File: config.mk
export PLATFORM = ihp-sg13g2
export DESIGN_NAME = mul_arbiter
export DESIGN_NICKNAME = d
export VERILOG_FILES = /design/src/rtl/mul_arbiter.sv
export SDC_FILE = /design/constraint.sdc
export NUM_CORES = 1
export LEC_CHECK = 0
export BUFFER_PORTS_ARGS = -buffer_cell sg13g2_buf_1
export CAP_MARGIN = 0
export CORE_MARGIN = 25
export CORE_UTILIZATION = 54
export DETAILED_ROUTE_END_ITERATION = 6
export GPL_ROUTABILITY_DRIVEN = 0
export PLACE_DENSITY = 0.93
export SLEW_MARGIN = 20
export SYNTH_ARGS = -nofsm -noshare
export SYNTH_HDL_FRONTEND = slang
export SYNTH_SLANG_ARGS = --single-unit
File: constraint.sdc
create_clock -name clk -period 2.4 [get_ports clk]
set_input_delay 0.48 -clock clk [delete_from_list [all_inputs] [get_ports clk]]
set_output_delay 0.48 -clock clk [all_outputs]
set_load 0.02 [all_outputs]
File: src/rtl/mul_arbiter.sv
`default_nettype none
// ============================================================================
//  Module      : mul_arbiter
//  Description : Round-robin sharing of one pipelined 8x8 multiplier between
//                two requesters, with a tag pipe that routes each product
//                back to the requester that issued it.
//  Revision    : 1.0  initial release
// ============================================================================
module mul_arbiter #(
   parameter int LATENCY      = 4,
   parameter bit RESET_PRIO_A = 1'b1
) (
   input  logic        clk,
   input  logic        rst,
   input  logic        req_a,
   input  logic [7:0]  x_a,
   input  logic [7:0]  y_a,
   output logic        gnt_a,
   output logic        vld_a,
   output logic [15:0] ans_a,
   input  logic        req_b,
   input  logic [7:0]  x_b,
   input  logic [7:0]  y_b,
   output logic        gnt_b,
   output logic        vld_b,
   output logic [15:0] ans_b,
   output logic [7:0]  mul_x,
   output logic [7:0]  mul_y,
   input  logic [15:0] mul_ans,
   output logic        busy
);

   // One stage per multiplier cycle plus one for the registered operand.
   localparam int STAGES = LATENCY + 1;

   logic              prio_a;   // 1: A wins the next tie
   logic [STAGES-1:0] tag_vld;  // operation in flight at this stage
   logic [STAGES-1:0] tag_own;  // 1: owned by A, 0: owned by B
   logic              issue;
   logic              ret_a;
   logic              ret_b;

   // Arbitration: a lone requester always wins, a tie goes to the pointer.
   always_comb begin
      gnt_a = !rst && req_a && (!req_b || prio_a);
      gnt_b = !rst && req_b && (!req_a || !prio_a);
      issue = gnt_a || gnt_b;
      ret_a = tag_vld[LATENCY] && tag_own[LATENCY];
      ret_b = tag_vld[LATENCY] && !tag_own[LATENCY];
   end

   // Operand issue, pointer update and owner tracking through the pipe.
   always_ff @(posedge clk or posedge rst) begin
      if (rst) begin
         mul_x   <= 8'd0;
         mul_y   <= 8'd0;
         prio_a  <= RESET_PRIO_A;
         tag_vld <= '0;
         tag_own <= '0;
      end else begin
         if (gnt_a) begin
            mul_x  <= x_a;
            mul_y  <= y_a;
            prio_a <= 1'b0;
         end else if (gnt_b) begin
            mul_x  <= x_b;
            mul_y  <= y_b;
            prio_a <= 1'b1;
         end
         tag_vld <= {tag_vld[STAGES-2:0], issue};
         tag_own <= {tag_own[STAGES-2:0], gnt_a};
      end
   end

   // Result return: capture the product for its owner and pulse its valid.
   // busy covers everything about to be in the pipe plus the pending pulse,
   // so it drops the cycle after the last valid pulse.
   always_ff @(posedge clk or posedge rst) begin
      if (rst) begin
         ans_a <= 16'd0;
         ans_b <= 16'd0;
         vld_a <= 1'b0;
         vld_b <= 1'b0;
         busy  <= 1'b0;
      end else begin
         vld_a <= ret_a;
         vld_b <= ret_b;
         if (ret_a) ans_a <= mul_ans;
         if (ret_b) ans_b <= mul_ans;
         busy <= issue || (|tag_vld);
      end
   end

endmodule
`default_nettype wire

[Word-level counts from Yosys, hierarchy flattened]
Index checks and enable logic that the tools add are counted.
Storage, ports and cells
  register bits: 62
  input bits: 52
  output and inout port bits: 53
  word-level logic and storage cells: 33
Cells by class
  mux-type cells: 6
  reduce and logical (&&, ||, !) cells: 17
Operators with widths (count)
  two-way mux 8 bit: 4
  logical AND 1 bit: 6
  logical NOT 1 bit: 5
  OR reduction 5 bit: 1
  logical OR 1 bit: 4
  two-way mux 1 bit: 2
  nonzero test 2 bit: 1

[Depth between registers and ports, before layout]
Gate-level depths: netlist (run 1).
  depth after elaboration: 5
  gate-level depth with buffers: 5
  mapped depth without buffers: 3

[Least setup slack after synthesis (run 1)]
No wires, ideal clock.
  kind: input port to flip-flop
  start point: in rst
  end point: reg mul_x[0]
  library setup time: 130 ps
  arrival: 1445 ps
  data required time: 2270 ps
  path slack: 825 ps
  cell stages on the path: 5
  buffers on the path: 2
  cell sequence: buf_8 -> inv_2 -> buf_2 -> a21oi_1 -> nor3_1
Between the ends
  word-level cells in the longest chain between the ends: 4
  elaborated cells on any way between the ends: 7
RTL lines
  start: declaration: RTL line 14  | input logic rst,
  logical NOT 1 bit (no line) *
  logical AND 1 bit, on equally long branches (2 in a row): RTL line 45, 46
  two-way mux 8 bit / nonzero test 2 bit (equally long branches)
  end signal: assignment: RTL line 55  | mul_x <= 8'd0;
  end signal: assignment: RTL line 62  | mul_x <= x_a;
  end signal: assignment: RTL line 66  | mul_x <= x_b;
  end: declaration: RTL line 27  | output logic [7:0] mul_x,
Mark *: on every way between the ends. The rest lies on a longest branch, timed or not.
A chain may end at the register's enable or synchronous reset.

[Final worst setup path (run 1)]
  start point: in rst
  end point: out gnt_a
Between the ends
  word-level cells in the longest chain between the ends: 3
RTL lines
  logical NOT 1 bit (no line)
  logical AND 1 bit (2 in a row): RTL line 45  | gnt_a = !rst && req_a && (!req_b || prio_a);
  end: declaration: RTL line 18  | output logic gnt_a,
Every way passes these cells.

==> flow_summary.json, run 1 <==
{
  "status": "complete, but fails checks",
  "violations": "fanout limit",
  "rsz0062_at_grt": "no",
  "peakVddDrop_mv": 3.194,
  "leakagePower_nw": 199.5,
  "fanout_violations": 1,
  "final_nets": 403,
  "path_cells": "buf_1 -> buf_1 -> nor2b_2 -> and2_1 -> buf_1",
  "route.metal3.wl_um": 5362,
  "synth_cell_types": 21,
  "worstSetupStartpointType": "primary input",
  "fill_cells": 355,
  "clk_pin_slew_ns": 0.03,
  "metal2_length_um": 4702,
  "synth-seq-cells": 62,
  "drcViolationCount": 0,
  "vias_per_cell": 5.872,
  "worst_pin_slew_ns": 0.2349,
  "worstPathArrival_ns": 1.07,
  "crit_type": "primary input to output pin",
  "setup_violations": 0,
  "grt_overflow": 0,
  "syn_nets": 263,
  "fmax_ghz": 0.6443,
  "slowest_delay_ns": 0.14,
  "maxSlewHeadroom_pct": 90.63,
  "grt_first_pass_wirelength_um": 15730,
  "mappedNetlistArea_mm2": 0.004837,
  "cts_setup_buffers": 0,
  "hpwl_um": 8561,
  "diodes": 0,
  "core_region_area_mm2": 0.008535,
  "start_util_pct": 56.68,
  "rrSetupSlack_ns": 1.37,
  "drv_slew": 0,
  "slowest_stage": "and2_1",
  "power_switching_mw": 0.5504,
  "seqPwrFrac_pct": 58.6,
  "worstPathMaxFanout": 8,
  "path_delay_family": "buffers and inverters",
  "syn_inst": 211,
  "min_period_ns": 1.552,
  "drt_iter0_markers": 122,
  "nWellTaps": 0,
  "power_frac_comb_pct": 13.7,
  "cts_tree": "done",
  "layout-drive-gt1-share_pct": 5.983,
  "die_w_um": 144.6,
  "cts_buffer_depth": 2,
  "clock_latency_ns": 0.32,
  "crit_required_ns": 1.92,
  "grt_pass1_vias": 2311,
  "power_frac_clock_pct": 27.7,
  "critPathBufInv": 3,
  "p_sw_share_pct": 19.75,
  "hold_violations": 0,
  "area_growth_pct": 24.79,
  "ant_nets": 0,
  "cts-hold-fix-buffers": 0,
  "crit_top_cell": "buf_1",
  "regArea_mm2": 0.003037,
  "grt_max_degree": 17,
  "metal4_length_um": 98,
  "yosysSeqAreaShare_pct": 62.79,
  "clock_skew_ns": 0.003112,
  "tns_ns": 0,
  "max_cap_viol_count": 0,
  "p_int_mw": 2.236,
  "rows": 24,
  "end_kind": "output pin",
  "portBuffers": 104,
  "h-tree-depth": 4,
  "ys_warn_count": 1,
  "via_count": 2061,
  "antenna_found_initial": 0,
  "holdWs_ns": 0.1939,
  "numCtsBuffers": 17,
  "totalWireLength_um": 10160,
  "design.portCount": 105,
  "dieArea_mm2": 0.02092,
  "grt_use_total_pct": 6.755,
  "syn_avg_cell_area_um2": 22.93,
  "finalCritPeriodShare_pct": 64.67,
  "root_buffer": "buf_4",
  "multiInputGateArea_mm2": 0.001550,
  "min_path_type": "flip-flop to flip-flop",
  "first_pass_iters": 4,
  "die_h_um": 144.6,
  "post_drt_wl_per_cell_um": 28.96,
  "utilization_pct": 70.73,
  "ctsResizeCount": 0,
  "power_density_mw_per_mm2": 461.7,
  "clock_sinks": 62
}
[path summary, 6_finish.rpt]
| check | depth (start not counted) | startpoint | to |
|---|---|---|---|
| max reg2reg | 3 | tag_vld[4]$_DFF_PP0_ | ans_b[3]$_DFFE_PP0P_ |
| min reg2reg | 0 | tag_own[0]$_DFF_PP0_ | tag_own[1]$_DFF_PP0_ |
| max | 5 | rst | gnt_a |
| min in group asynchronous | 3 | rst | mul_x[2]$_DFFE_PP0P_ |
| max in group asynchronous | 6 | rst | busy$_DFF_PP0_ |
| min | 0 | tag_own[0]$_DFF_PP0_ | tag_own[1]$_DFF_PP0_ |
[flip-flops by register name (all words and copies together), names as in the netlist]
name	flops
ans_a	16
ans_b	16
mul_x	8
mul_y	8
tag_own	5
tag_vld	5
busy	1
prio_a	1
vld_a	1
vld_b	1
[final cells by class]
class	count	area share, %
Sequential cell	62	50.32
Timing Repair Buffer	140	16.83
Clock inverter	2	0.1803
Multi-Input combinational cell	125	25.67
Clock buffer	17	6.492
Inverter	5	0.5110
[layer usage]
metal   share of wire (%)  global-route usage (%)  up-vias
Metal3                 53                   12.41       30
Metal2                 46                   14.81      922
Metal1                  -                       -     1109
Metal5                  0                       0        -
Metal4               0.96                       0        0
[cells in the final DEF, fill, tap and decap left out, types with 5 or more instances in the layout]
cell	Yosys	final
nor3_1	17	17
inv_1	3	5
buf_1	4	140
or2_1	17	17
a221oi_1	16	16
dfrbpq_1	62	62
mux2_1	32	32
a21oi_1	16	16
nor4_1	17	17
buf_8	3	16
[synthesized netlist by cell type, drive strengths merged]
master | number | area, um^2
dfrbpq | 62 | 3037
mux2 | 32 | 580.6
buf | 19 | 219.5
nor3 | 17 | 154.2
nor4 | 17 | 185.1
or2 | 17 | 154.2
a21oi | 16 | 145.2
a221oi | 16 | 232.2
inv | 5 | 30.84
nand2 | 3 | 25.40
and2 | 2 | 18.14
nor2b | 2 | 21.77
a21o | 1 | 12.70
nand3b | 1 | 12.70
nor2 | 1 | 7.258
[logic make-up (layout without fill, tap and decap cells)]
family                 after synthesis  in the layout  synth area share, %
DFF                                 62             62                62.79
and+or+nand+nor                     60             60                11.97
AOI/OAI and AO/OA                   33             33                8.065
muxes                               32             32                12.00
buffers and inverters               24            164                5.176
[power by group through the flow]
stage	clock (mW)	sequential (mW)	combinational, mW
2_1_floorplan	0	1.72	0.147
3_3_place_gp	0	1.64	0.378
3_5_place_dp	0	1.64	0.386
4_1_cts	0.787	1.63	0.389
5_1_grt	0.835	1.65	0.417
6_report	0.773	1.63	0.382
[stage by stage]
| stage | setup WS (ns) | instances | instance area [um^2] | power [mW] |
|---|---|---|---|---|
| final | 0.8480 | 351 | 6037 | 2.787 |
| after detailed placement | 0.8434 | 332 | 5634 | 2.031 |
| after CTS | 0.8516 | 351 | 6037 | 2.809 |
| after global routing | 0.7890 | 351 | 6037 | 2.898 |
| after global placement | 0.8664 | 332 | 5634 | 2.014 |
| after floorplan | 0.8247 | 211 | 4837 | 1.871 |
Note: power is estimated with default switching activity, not from simulation.
==> run 2, diff against run 1 <==
--- a/config.mk
+++ b/config.mk
@@ -8,10 +8,10 @@
 export BUFFER_PORTS_ARGS = -buffer_cell sg13g2_buf_1
 export CAP_MARGIN = 0
 export CORE_MARGIN = 25
-export CORE_UTILIZATION = 54
+export CORE_UTILIZATION = 50
 export DETAILED_ROUTE_END_ITERATION = 6
 export GPL_ROUTABILITY_DRIVEN = 0
-export PLACE_DENSITY = 0.93
+export PLACE_DENSITY = 0.87
 export SLEW_MARGIN = 20
 export SYNTH_ARGS = -nofsm -noshare
 export SYNTH_HDL_FRONTEND = slang
==> constraint.sdc (replaced) <==
create_clock -name clk -period 1.45 [get_ports clk]
set_input_delay 0.29 -clock clk [delete_from_list [all_inputs] [get_ports clk]]
set_output_delay 0.29 -clock clk [all_outputs]
set_load 0.02 [all_outputs]
==> run 2 against run 1 <==
Compared with the run above:
- the run still ends with fanout limit unresolved
- sequential power increased by 66%
- die area is 5.2% higher
- wire length rose by 3.4%
- non-clock buffer count grew 3
- largest cell class unchanged
- largest power group unchanged
- worst setup slack worse by 0.60 ns
- clock power grew 66%
- final cell count up 0.85%
- critical endpoint unchanged
==> flow_summary.json, run 2 (synthesis gave the netlist of run 1 again) <==
{
  "status": "complete, but fails checks",
  "violations": "fanout limit",
  "ant_nets": 0,
  "min_from": "mul_ans[4]",
  "r2r_end": "ans_b[0]$_DFFE_PP0P_",
  "fill_cells": 414,
  "holdPathEnd": "ans_b[4]$_DFFE_PP0P_",
  "metal4_length_um": 190,
  "slowest_stage": "dfrbpq_1",
  "grt_pass1_vias": 2322,
  "end_kind": "output pin",
  "min_path_type": "primary input to flip-flop",
  "antenna_found_initial": 0,
  "drcViolationCount": 0,
  "clock_skew_ns": 0.004524,
  "route.metal3.wl_um": 5346,
  "r2r_start": "tag_vld[4]$_DFF_PP0_",
  "diodes": 0,
  "grt_max_degree": 17,
  "totalWireLength_um": 10510,
  "setup_violations": 0,
  "grt_first_pass_wirelength_um": 15770,
  "rsz0062_at_grt": "no",
  "worstSetupStartpointType": "flip-flop",
  "max_cap_viol_count": 0,
  "nWellTaps": 0,
  "layout_common_cells": "buf_1 (138), dfrbpq_1 (62), mux2_1 (32)",
  "power_density_mw_per_mm2": 758.1,
  "rrSetupSlack_ns": 0.46,
  "first_pass_iters": 4,
  "post_drt_wl_per_cell_um": 29.69,
  "rows": 25,
  "area_growth_pct": 25.84,
  "die_w_um": 148.4,
  "dieArea_mm2": 0.02201,
  "core_region_area_mm2": 0.009253,
  "die_h_um": 148.4,
  "hpwl_um": 8626,
  "worstPathMaxFanout": 7,
  "start_util_pct": 52.27,
  "utilization_pct": 65.78,
  "layout-drive-gt1-share_pct": 7.345,
  "peakVddDrop_mv": 11.31,
  "final_nets": 406,
  "drv_slew": 0,
  "crit_type": "flip-flop to output pin",
  "fmax_ghz": 0.8325,
  "cts_buffer_depth": 2,
  "cp-startpoint": "prio_a$_DFFE_PP1P_",
  "portBuffers": 104,
  "hold_violations": 0,
  "grt_use_total_pct": 6.703,
  "reg_top3": "ans_a: 16 flops, ans_b: 16 flops",
  "slowest_delay_ns": 0.21,
  "clk_pin_slew_ns": 0.03,
  "crit_required_ns": 1.16,
  "grt_overflow": 0,
  "leakagePower_nw": 243.5,
  "min_period_ns": 1.201,
  "clock_sinks": 62,
  "fanout_violations": 1,
  "maxSlewHeadroom_pct": 90.00,
  "drt_iter0_markers": 183,
  "clock_latency_ns": 0.32,
  "root_buffer": "buf_4",
  "worst_pin_slew_ns": 0.2507,
  "path_cells": "nand2_2 -> and2_1 -> buf_1",
  "via_count": 2145,
  "whs_path_depth": 2,
  "p_total_mw": 4.615,
  "cts_setup_buffers": 0,
  "vias_per_cell": 6.059,
  "numCtsBuffers": 17,
  "tns_ns": 0,
  "cts-hold-fix-buffers": 0,
  "ctsResizeCount": 0,
  "worstPathArrival_ns": 0.91,
  "design.portCount": 105,
  "layout_commonest_cell": "buf_1",
  "r2r_cells": 3,
  "finalCritPeriodShare_pct": 82.84,
  "h-tree-depth": 4,
  "metal2_length_um": 4973,
  "cts_tree": "done"
}
-- run 2: cell count changes in the layout (fill, tap and decap cells not counted), sizes merged --
cell,previous run,this run
buf,157,160
-- run 2: worst max path at each step --
stage | endpoint | cells after the start | slack, ns
2_1_floorplan | mul_x[0]$_DFFE_PP0P_ | 5 | 0.06
3_3_place_gp | mul_x[6]$_DFFE_PP0P_ | 6 | 0.38
3_5_place_dp | mul_x[0]$_DFFE_PP0P_ | 6 | 0.32
4_1_cts | gnt_a | 3 | 0.23
5_1_grt | gnt_a | 3 | 0.16
6_report | gnt_a | 3 | 0.25
-- run 2: cell type report --
class	count	area (um^2)	area share, %
timing repair buffer	143	1067	17.53
multi-input combinational	125	1550	25.45
inverter	5	30.84	0.5067
clock inverter	2	10.89	0.1788
clock buffer	17	391.9	6.438
sequential	62	3037	49.90
-- run 2: routing by layer --
| layer | vias to the layer above | share of wire, % | track usage, % |
|---|---|---|---|
| Metal1 | 1116 | - | - |
| Metal2 | 981 | 47 | 15.53 |
| Metal3 | 48 | 51 | 11.65 |
| Metal4 | 0 | 1.8 | 0.04210 |
| Metal5 | - | 0 | 0 |
-- run 2: through the flow --
stage | cell area [um^2] | setup WS, ns | hold slack [ns] | std cells
floorplan | 4837 | 0.06465 | 0.1836 | 211
global placement | 5685 | 0.3755 | 0.1857 | 335
detailed placement | 5685 | 0.3222 | 0.1876 | 335
CTS | 6087 | 0.2308 | 0.1572 | 354
global route | 6087 | 0.1639 | 0.1372 | 354
finish | 6087 | 0.2488 | 0.1675 | 354
-- run 2: critical path, delay by kind of cell (launching register included) --
kind                   cells  cell delay (ns)
flip-flops                 1             0.21
buffers and inverters      1             0.12
AND/OR/NAND/NOR            2             0.25
-- run 2: report_power, final --
part	internal [mW]	switching, mW	total (mW)
Combinational	0.257	0.377	0.634
Clock	0.832	0.448	1.28
Sequential	2.62	0.0825	2.70
Total	3.71	0.907	4.61
==> run 3, diff against run 2 <==
--- a/config.mk
+++ b/config.mk
@@ -5,13 +5,14 @@
 export SDC_FILE = /design/constraint.sdc
 export NUM_CORES = 1
 export LEC_CHECK = 0
+export ABC_AREA = 1
 export BUFFER_PORTS_ARGS = -buffer_cell sg13g2_buf_1
 export CAP_MARGIN = 0
 export CORE_MARGIN = 25
-export CORE_UTILIZATION = 50
+export CORE_UTILIZATION = 45
 export DETAILED_ROUTE_END_ITERATION = 6
 export GPL_ROUTABILITY_DRIVEN = 0
-export PLACE_DENSITY = 0.87
+export PLACE_DENSITY = 0.84
 export SLEW_MARGIN = 20
 export SYNTH_ARGS = -nofsm -noshare
 export SYNTH_HDL_FRONTEND = slang
==> constraint.sdc (replaced) <==
create_clock -name clk -period 1.1 [get_ports clk]
set_input_delay 0.22 -clock clk [delete_from_list [all_inputs] [get_ports clk]]
set_output_delay 0.22 -clock clk [all_outputs]
set_load 0.02 [all_outputs]
==> run 3 against run 2 <==
Compared with the run above:
- the run still ends with fanout limit unresolved
- utilization shrank 4.8 points
- hold slack lost 0.089 ns
- synthesized cell count grew 35%
- clock skew is essentially flat
- area after synthesis shrank 2.5%
- final area grew 0.12%
- via count grew 6.4%
- largest cell class unchanged
- largest power group unchanged
==> flow_summary.json, run 3 <==
{
  "ant_nets": 0,
  "worst_pin_slew_ns": 0.2357,
  "cts_buffer_depth": 2,
  "leakagePower_nw": 278.1,
  "via_count": 2283,
  "grt_max_degree": 17,
  "r2r_cells": 5,
  "dieArea_mm2": 0.02322,
  "maxSlewHeadroom_pct": 90.60,
  "power_switching_mw": 1.200,
  "power_frac_comb_pct": 12.8,
  "drcViolationCount": 0,
  "design.portCount": 105,
  "grt_first_pass_wirelength_um": 16390,
  "yosysMostFrequentCell": "nand2_1",
  "worstSetupStartpointType": "flip-flop",
  "start_util_pct": 47.15,
  "clk_pin_slew_ns": 0.03,
  "finalCritPeriodShare_pct": 92.46,
  "syn_nets": 337,
  "r2r_end": "ans_b[8]$_DFFE_PP0P_",
  "core_region_area_mm2": 0.01000,
  "grt_use_total_pct": 6.415,
  "cts_tree": "done",
  "synth_flop_cell": "dfrbpq_1",
  "p_int_mw": 4.783,
  "status": "complete, but fails checks",
  "portBuffers": 104,
  "worstPathArrival_ns": 0.80,
  "setup_violations": 0,
  "power_density_mw_per_mm2": 981.7,
  "layout_commonest_cell": "buf_1",
  "whs_path_depth": 3,
  "clock_sinks": 62,
  "first_pass_iters": 4,
  "vias_per_cell": 5.273,
  "crit_required_ns": 0.88,
  "worstPathMaxFanout": 4,
  "numCtsBuffers": 17,
  "drv_slew": 0,
  "rows": 26,
  "nWellTaps": 0,
  "synth_common_cells": "nand2_1 (66), dfrbpq_1 (62), inv_1 (53)",
  "crit_type": "flip-flop to output pin",
  "die_w_um": 152.4,
  "ys_warn_count": 1,
  "diodes": 0,
  "layout_common_cells": "buf_1 (138), nand2_1 (66), dfrbpq_1 (62)",
  "fill_cells": 533,
  "end_kind": "output pin",
  "yosysTopAreaCell": "dfrbpq_1",
  "min_from": "mul_ans[14]",
  "dpl.cell_count": 412,
  "totalWireLength_um": 10520,
  "clock_latency_ns": 0.33,
  "stdcell_count": 433,
  "clock_skew_ns": 0.004612,
  "syn_inst": 285,
  "seqPwrFrac_pct": 59.0,
  "hpwl_um": 8713,
  "holdPathEnd": "ans_b[14]$_DFFE_PP0P_",
  "rsz0062_at_grt": "no",
  "p_sw_share_pct": 20.06,
  "r2r_start": "tag_vld[4]$_DFF_PP0_",
  "power_frac_clock_pct": 28.2,
  "grt_pass1_vias": 2413,
  "peakVddDrop_mv": 6.931,
  "fanout_violations": 1,
  "grt_overflow": 0,
  "mappedNetlistArea_mm2": 0.004716,
  "synth-seq-cells": 62,
  "min_path_type": "primary input to flip-flop",
  "h-tree-depth": 4,
  "yosysSeqAreaShare_pct": 64.41,
  "violations": "fanout limit",
  "fmax_ghz": 0.9833,
  "synth_cell_types": 15,
  "reg_top3": "ans_a: 16 flops, ans_b: 16 flops",
  "rrSetupSlack_ns": 0.20,
  "drt_iter0_markers": 94,
  "tns_ns": 0,
  "max_cap_viol_count": 0,
  "min_period_ns": 1.017,
  "antenna_found_initial": 0,
  "hold_violations": 0,
  "final_nets": 485,
  "die_h_um": 152.4,
  "synth_area_leaders": "dfrbpq_1 (64%), nand2_1 (10%), nand3_1 (6.3%), inv_1 (6.1%), o21ai_1 (3.5%)",
  "post-synth-top-area-fraction_pct": 64.41,
  "syn_avg_cell_area_um2": 16.55,
  "post_drt_wl_per_cell_um": 24.29,
  "area_growth_pct": 29.24,
  "root_buffer": "buf_4",
  "layout-drive-gt1-share_pct": 6.236
}
run 3: worst max-delay path by stage:
stage	start	end	cells after the start	slack, ns
6_report	prio_a$_DFFE_PP1P_	gnt_a	4	0.08
3_3_place_gp	rst	ans_b[10]$_DFFE_PP0P_	5	0.16
4_1_cts	prio_a$_DFFE_PP1P_	gnt_a	4	0.01
2_1_floorplan	rst	mul_x[0]$_DFFE_PP0P_	7	0.01
3_5_place_dp	rst	ans_a[10]$_DFFE_PP0P_	5	0.13
5_1_grt	prio_a$_DFFE_PP1P_	gnt_b	3	0.02
run 3: metal layers:
metal   vias to the layer above  GRT usage [%]  wire, um  part of all wire, %
Metal1                     1228              -         -                    -
Metal2                     1029          14.15      4918                   47
Metal3                       26          11.72      5497                   52
Metal4                        0              0       101                 0.96
Metal5                        -              0         0                    0
run 3: cell families after synthesis:
family                 Yosys count  share of synthesized area (%)
buffers and inverters           67                          8.657
DFF                             62                          64.41
AOI/OAI and AO/OA               35                          6.733
and+or+nand+nor                121                          20.20
run 3: power groups by stage:
| stage | registers [mW] | clock network (mW) | logic (mW) |
|---|---|---|---|
| final | 3.53 | 1.69 | 0.768 |
| after global routing | 3.55 | 1.83 | 0.863 |
| after CTS | 3.53 | 1.73 | 0.783 |
| after detailed placement | 3.55 | 0 | 0.778 |
| after global placement | 3.54 | 0 | 0.760 |
| after floorplan | 3.71 | 0 | 0.254 |
run 3: timing repair:
action,CTS,global route
setup buffers,0,2
hold buffers,0,0
resized for setup,0,3
setup endpoints to repair,0,1
run 3: final cells by class:
type | instances | area, um^2 | share of cell area, %
clock buffers | 17 | 391.9 | 6.430
clock inverters | 2 | 10.89 | 0.1786
inverters | 54 | 303.0 | 4.972
multi-input cells | 156 | 1270 | 20.84
flip-flops and latches | 62 | 3037 | 49.84
repair buffers | 142 | 1081 | 17.74
run 3: stage by stage:
step	power, mW	hold WS (ns)	instance area [um^2]	setup WS, ns	utilization [%]
3_5_place_dp	4.332	0.1872	5659	0.1263	56.59
6_report	5.983	0.07858	6095	0.08298	60.94
3_3_place_gp	4.304	0.1847	5659	0.1555	56.59
5_1_grt	6.246	0.04710	6095	0.02096	60.94
4_1_cts	6.039	0.05859	6062	0.01447	60.61
2_1_floorplan	3.968	0.1836	4721	0.01125	-
run 3: worst max-delay path: stages (launching register included):
cell      delay, ns
dfrbpq_1       0.20
nand2_2        0.07
nand2_2        0.07
inv_2          0.05
buf_8          0.08
